## src/rtl/prog_fetch_memory_pkg.sv

```systemverilog
// ============================================================================
// Module : prog_fetch_memory_pkg
// Brief  : Shared state encodings and default sizing for the fetch memory.
// Rev    : 1.0 - initial release
// ============================================================================
`default_nettype none

package prog_fetch_memory_pkg;

    localparam int c_DEF_WIDTH      = 5;
    localparam int c_DEF_ADDR_WIDTH = 32;
    localparam int c_DEF_DEPTH      = 256;
    localparam int c_STATE_W        = 2;

    typedef enum logic [c_STATE_W-1:0] {
        ST_IDLE = 2'd0,
        ST_RUN  = 2'd1,
        ST_DONE = 2'd2
    } state_t;

    // Index width for a DEPTH-entry array, never narrower than one bit.
    function automatic int f_idx_width(input int depth);
        return (depth > 1) ? $clog2(depth) : 1;
    endfunction

endpackage

`default_nettype wire

```

## src/rtl/prog_mem_array.sv

```systemverilog
// ============================================================================
// Module : prog_mem_array
// Brief  : Identity-initialised storage, one write port, registered read.
// Rev    : 1.0 - initial release
// ============================================================================
`default_nettype none

module prog_mem_array
    import prog_fetch_memory_pkg::*;
#(
    parameter int WIDTH      = c_DEF_WIDTH,
    parameter int ADDR_WIDTH = c_DEF_ADDR_WIDTH,
    parameter int DEPTH      = c_DEF_DEPTH
) (
    input  logic                  clk,
    input  logic                  rst,
    input  logic                  i_wr_en,
    input  logic [ADDR_WIDTH-1:0] i_wr_addr,
    input  logic [WIDTH-1:0]      i_wr_data,
    input  logic                  i_rd_en,
    input  logic [ADDR_WIDTH-1:0] i_rd_addr,
    output logic [WIDTH-1:0]      o_rd_data
);

    localparam int                  c_IDX_W   = f_idx_width(DEPTH);
    localparam logic [ADDR_WIDTH:0] c_DEPTH_X = (ADDR_WIDTH+1)'(DEPTH);

    logic [WIDTH-1:0] w_mem [DEPTH];
    logic             w_rd_in_range;
    logic [WIDTH-1:0] r_rd_data;

    // Each word carries its own power-up value; rst only touches the read register.
    generate
        for (genvar gi = 0; gi < DEPTH; gi++) begin : g_entry
            logic [WIDTH-1:0] r_word = WIDTH'(gi);

            always_ff @(posedge clk) begin
                if (i_wr_en && (i_wr_addr == ADDR_WIDTH'(gi))) begin
                    r_word <= i_wr_data;
                end
            end

            assign w_mem[gi] = r_word;
        end
    endgenerate

    assign w_rd_in_range = ({1'b0, i_rd_addr} < c_DEPTH_X);

    always_ff @(posedge clk) begin
        if (rst) begin
            r_rd_data <= '0;
        end else if (i_rd_en) begin
            r_rd_data <= w_rd_in_range ? w_mem[i_rd_addr[c_IDX_W-1:0]] : '0;
        end
    end

    assign o_rd_data = r_rd_data;

endmodule

`default_nettype wire

```

## src/rtl/prog_fetch_memory.sv

```systemverilog
// ============================================================================
// Module : prog_fetch_memory
// Brief  : Self-fetching program store streaming words on valid/ready.
// Rev    : 1.0 - initial release
// ============================================================================
`default_nettype none

module prog_fetch_memory
    import prog_fetch_memory_pkg::*;
#(
    parameter int WIDTH      = c_DEF_WIDTH,
    parameter int ADDR_WIDTH = c_DEF_ADDR_WIDTH,
    parameter int DEPTH      = c_DEF_DEPTH,
    parameter int WRAP       = 0
) (
    input  logic                  clk,
    input  logic                  reset,
    input  logic                  wr_en,
    input  logic [ADDR_WIDTH-1:0] wr_addr,
    input  logic [WIDTH-1:0]      wr_data,
    input  logic                  start,
    input  logic [ADDR_WIDTH-1:0] start_addr,
    input  logic                  jump_valid,
    input  logic [ADDR_WIDTH-1:0] jump_addr,
    output logic                  out_valid,
    input  logic                  out_ready,
    output logic [WIDTH-1:0]      out_data,
    output logic [ADDR_WIDTH-1:0] out_addr,
    output logic                  busy,
    output logic                  done
);

    localparam logic [ADDR_WIDTH-1:0] c_LAST = ADDR_WIDTH'(DEPTH - 1);

    state_t                r_state;
    state_t                w_state_nxt;
    logic [ADDR_WIDTH-1:0] r_pc;
    logic [ADDR_WIDTH-1:0] w_pc_nxt;
    logic                  r_valid;
    logic                  w_valid_nxt;
    logic [ADDR_WIDTH-1:0] r_out_addr;
    logic                  w_advance;
    logic                  w_fetch;
    logic                  w_wr_en;

    assign w_advance = (r_state == ST_RUN) && (!r_valid || out_ready);
    assign w_wr_en   = wr_en && !reset;

    always_comb begin
        w_state_nxt = r_state;
        w_pc_nxt    = r_pc;
        w_valid_nxt = r_valid;
        w_fetch     = 1'b0;
        case (r_state)
            ST_IDLE: begin
                if (start) begin
                    w_pc_nxt    = start_addr;
                    w_state_nxt = ST_RUN;
                end
            end
            ST_RUN: begin
                // A redirect flushes the presented word and skips this cycle's fetch.
                if (start || jump_valid) begin
                    w_pc_nxt    = start ? start_addr : jump_addr;
                    w_valid_nxt = 1'b0;
                end else if (w_advance) begin
                    w_fetch     = 1'b1;
                    w_valid_nxt = 1'b1;
                    if (r_pc >= c_LAST) begin
                        if (WRAP != 0) begin
                            w_pc_nxt = '0;
                        end else begin
                            w_state_nxt = ST_DONE;
                        end
                    end else begin
                        w_pc_nxt = r_pc + 1'b1;
                    end
                end
            end
            ST_DONE: begin
                if (start) begin
                    w_pc_nxt    = start_addr;
                    w_valid_nxt = 1'b0;
                    w_state_nxt = ST_RUN;
                end else if (r_valid && out_ready) begin
                    w_valid_nxt = 1'b0;
                end
            end
            default: begin
                w_state_nxt = ST_IDLE;
            end
        endcase
    end

    always_ff @(posedge clk) begin
        if (reset) begin
            r_state    <= ST_IDLE;
            r_pc       <= '0;
            r_valid    <= 1'b0;
            r_out_addr <= '0;
        end else begin
            r_state <= w_state_nxt;
            r_pc    <= w_pc_nxt;
            r_valid <= w_valid_nxt;
            if (w_fetch) begin
                r_out_addr <= r_pc;
            end
        end
    end

    prog_mem_array #(
        .WIDTH      (WIDTH),
        .ADDR_WIDTH (ADDR_WIDTH),
        .DEPTH      (DEPTH)
    ) u_mem (
        .clk       (clk),
        .rst       (reset),
        .i_wr_en   (w_wr_en),
        .i_wr_addr (wr_addr),
        .i_wr_data (wr_data),
        .i_rd_en   (w_fetch),
        .i_rd_addr (r_pc),
        .o_rd_data (out_data)
    );

    assign out_valid = r_valid;
    assign out_addr  = r_out_addr;
    assign busy      = (r_state == ST_RUN);
    assign done      = (r_state == ST_DONE);

endmodule

`default_nettype wire

```

## config.mk

```make
export PLATFORM = ihp-sg13g2
export DESIGN_NAME = prog_fetch_memory
export DESIGN_NICKNAME = d
export VERILOG_FILES = /design/src/rtl/prog_fetch_memory_pkg.sv /design/src/rtl/prog_mem_array.sv /design/src/rtl/prog_fetch_memory.sv
export SDC_FILE = /design/constraint.sdc
export NUM_CORES = 2
export LEC_CHECK = 0
export BUFFER_PORTS_ARGS = -buffer_cell sg13g2_buf_2
export CELL_PAD_IN_SITES_DETAIL_PLACEMENT = 1
export CELL_PAD_IN_SITES_GLOBAL_PLACEMENT = 1
export CORE_ASPECT_RATIO = 1.75
export CORE_MARGIN = 25
export CORE_UTILIZATION = 30
export CTS_BUF_LIST = sg13g2_buf_4 sg13g2_buf_8 sg13g2_buf_16
export DETAILED_ROUTE_END_ITERATION = 16
export PLACE_DENSITY_LB_ADDON = 0.2
export SYNTH_ARGS = -nofsm -noshare
export SYNTH_HDL_FRONTEND = slang
export SYNTH_HIERARCHICAL = 1
export SYNTH_SLANG_ARGS = --single-unit
```

## constraint.sdc

```tcl
create_clock -name clk -period 2.95 [get_ports clk]
set_input_delay 0.295 -clock clk [delete_from_list [all_inputs] [get_ports clk]]
set_output_delay 0.295 -clock clk [all_outputs]
set_load 0.02 [all_outputs]
```

==> results_dict.tcl <==
set metrics [dict create \
    outcome "complete, but fails checks" \
    violations "fanout limit" \
    yosys.area.top_type "dfrbpq_1" \
    min_period_ns 2.489 \
    path_cells "buf_2 -> nand4_1 -> buf_4 -> buf_1 -> nor4_2 -> nand4_1 -> xnor2_1 -> o21ai_1 -> a21o_1 -> dlygate4sd3_1" \
    hold_path_depth 2 \
    mostFrequentLayoutCell "mux2_1" \
    fmax_mhz 401.7 \
    clk_path_buf_depth 4 \
    period_share 0.8438 \
    regArea_um2 66230 \
    cts_tree "built" \
    grt_pass1_wl_um 420300 \
    port_buffers 146 \
    viasPerCell 6.259 \
    multi_input_area_um2 47110 \
    initial_utilization 0.3013 \
    ys_types 38 \
    dieHeight_um 899.4 \
    worstPathRequired_ns 3.25 \
    wl_um 303300 \
    arrival_ns 2.79 \
    drv_fanout 1 \
    fin_tns_setup_ns 0 \
    cp.buffers_inverters 4 \
    ctsResizeCount 0 \
    reg2regPathDepth 10 \
    die-area_um2 481500 \
    hold_start "wr_data[4]" \
    die_w_um 535.3 \
    fill_cells 26737 \
    ff2ff_setup_slack_ns 0.46 \
    postSynthCellCount 4748 \
    ir_worst_vdd_uv 6378 \
    route.detailed.drc 0 \
    synth_seq_cells 1352 \
    hold_viol 0 \
    cts.sinks 1352 \
    min_to "u_mem/g_entry[8].r_word[4]" \
    htreeDepth 5 \
    cp_common_cell "nand4_1" \
    syn_area_per_cell_um2 26.05 \
    row_count 224 \
    p_leak_nw 17260 \
    antenna_found_initial 12 \
    fin_util 0.3446 \
    slew_headroom 0.7180 \
    regToRegStartpoint "r_pc[2]" \
    fin_ws_ns 0.4608 \
    max_stage_delay_ns 0.36 \
    synth_top_area_frac 0.5356 \
    yosysWarnings 4 \
    track_usage 0.07964 \
    grt_max_degree 9 \
    final_cell_area_um2 141500 \
    netlist_top_cells_area "dfrbpq_1 (54%), mux2_1 (20%), mux4_1 (10%), buf_8 (3.9%), buf_4 (2.2%)" \
    gp_congestion 0.5140 \
    num_tap_cells 0 \
    fin_skew_ns 0.01849 \
    nets 6567 \
    clock_latency_ns 0.43 \
    route.vias.total 40614 \
    drive_gt1_frac 0.1116 \
    worstReg2RegEnd "r_pc[22]" \
    wl_per_cell_um 46.75 \
    dp_hpwl_um 239200 \
    place_area_um2 130000 \
    netlist_area_um2 123700 \
    cpMaxStageDelayCell "dlygate4sd3_1" \
    power-per-cell-area_nw_per_um2 317.1 \
    cp-end-kind "flop" \
    drt_iter0_markers 1923 \
    maxCapViolCount 0 \
    ios 147 \
    antenna_left 0 \
    slew_viol_final 0 \
    pre_cts_ws_ns 0.1931 \
    worstMarginPinSlew_ns 0.7071 \
    hold_path.class "in -> reg" \
    syn2layout_area_growth_pct 14.39 \
    power_mw 44.86 \
    timing.critical_path.max_delay_family "buffers and inverters" \
    first_pass_iters 5 \
    cts_made_buffers 210 \
    path_class "reg -> reg" \
    clkTransAtPathRegs_ns 0.03 \
    mostFrequentLayoutCells "mux2_1 (1360), dfrbpq_1 (1352), tiehi (1352)" \
    cts-root-buf "buf_16" \
    startpoint "r_pc[2]" \
    grt_pass1_vias 44785 \
    crit_fanout 8 \
    setup_viol 0 \
    core_um2 410500 \
    startpoint_type "flop" \
    synth_seq_area_share 0.5356 \
    grt_overflow 0 \
    grt_setup_unrepaired "false" \
]
-- per-layer routing --
metal / vias up / GRT usage / share of wire / wire length [um]
Metal3: 486 / 0.1095 / 0.38 / 115800
Metal2: 19570 / 0.2165 / 0.60 / 180900
Metal1: 20556 / - / - / -
Metal4: 2 / 0.003176 / 0.022 / 6600
Metal5: - / 0 / 0.000040 / 12
-- final cells by class --
class                      count  share of cell area
tie                         1352             0.06936
antenna                        8           0.0003078
timing repair buffer         804             0.05301
inverter                      37            0.001475
sequential                  1352              0.4682
clock buffer                 233             0.07471
multi-input combinational   2703              0.3330
-- logic make-up (layout without fill, tap and decap cells) --
logic type | count (synthesis) | after routing | synth area share
multiplexers | 1699 | 1699 | 0.3040
AND/OR/NAND/NOR | 754 | 754 | 0.05521
AO/OA/AOI/OAI | 242 | 242 | 0.02076
XOR/XNOR | 8 | 8 | 0.0009390
flip-flops | 1352 | 1352 | 0.5356
buffers and inverters | 691 | 1074 | 0.08342
other | 2 | 1360 | 0.0001174
-- Yosys cell counts --
| master | count |
|---|---|
| buf_8 | 205 |
| mux4_1 | 339 |
| and3_1 | 4 |
| inv_1 | 33 |
| a221oi_1 | 45 |
| a21oi_1 | 88 |
| buf_4 | 184 |
| nand3_1 | 37 |
| nor2_2 | 55 |
| mux2_1 | 1360 |
| and2_1 | 17 |
| nor2_1 | 90 |
| xnor2_1 | 6 |
| nor4_2 | 5 |
| xor2_1 | 2 |
| nor3_1 | 27 |
| nand4_1 | 24 |
| a21o_1 | 19 |
| or3_1 | 4 |
| nand2b_2 | 3 |
| nor2b_2 | 6 |
| nand2_2 | 123 |
| or2_1 | 12 |
| inv_2 | 4 |
| a22oi_1 | 33 |
| nand2b_1 | 48 |
| tiehi | 2 |
| nor4_1 | 24 |
| dfrbpq_1 | 1352 |
| buf_16 | 15 |
| o21ai_1 | 57 |
| nor2b_1 | 20 |
| and4_1 | 5 |
| buf_1 | 191 |
| nand3b_1 | 5 |
| nor3_2 | 1 |
| buf_2 | 59 |
| nand2_1 | 244 |
-- power breakdown --
| part | internal (mW) | switching (mW) |
|---|---|---|
| Combinational | 1.16 | 1.23 |
| Sequential | 24.9 | 0.0604 |
| Clock | 11.5 | 6.03 |
| Total | 37.5 | 7.32 |
-- registers in the layout, indices dropped and copies added (netlist names) --
name	cells
r_pc	32
u_mem/g_entry.r_word	1280
out_valid	1
r_state	2
out_addr	32
u_mem/o_rd_data	5
-- worst max path at each step --
stage	end	slack, ns	cells after the start
after floorplan	u_mem/o_rd_data[4]	1.10	18
after global placement	r_pc[3]	0.18	8
after detailed placement	r_pc[3]	0.19	9
after CTS	r_pc[27]	0.16	10
after global routing	u_mem/o_rd_data[2]	0.30	10
final	r_pc[22]	0.46	10
-- through the flow --
step | cells | hold slack [ns]
after floorplan | 6098 | 0.2907
after global placement | 6194 | 0.2873
after detailed placement | 6194 | 0.2909
after CTS | 6479 | 0.0008550
after global routing | 6481 | 0.02074
final | 6489 | 0.1942
-- repair_timing --
action,in CTS,in global routing
hold buffers,52,0
hold endpoints to repair,33,0
setup buffers,0,2
endpoints found under the setup margin,0,7
Note: power is estimated with default switching activity, not from simulation.
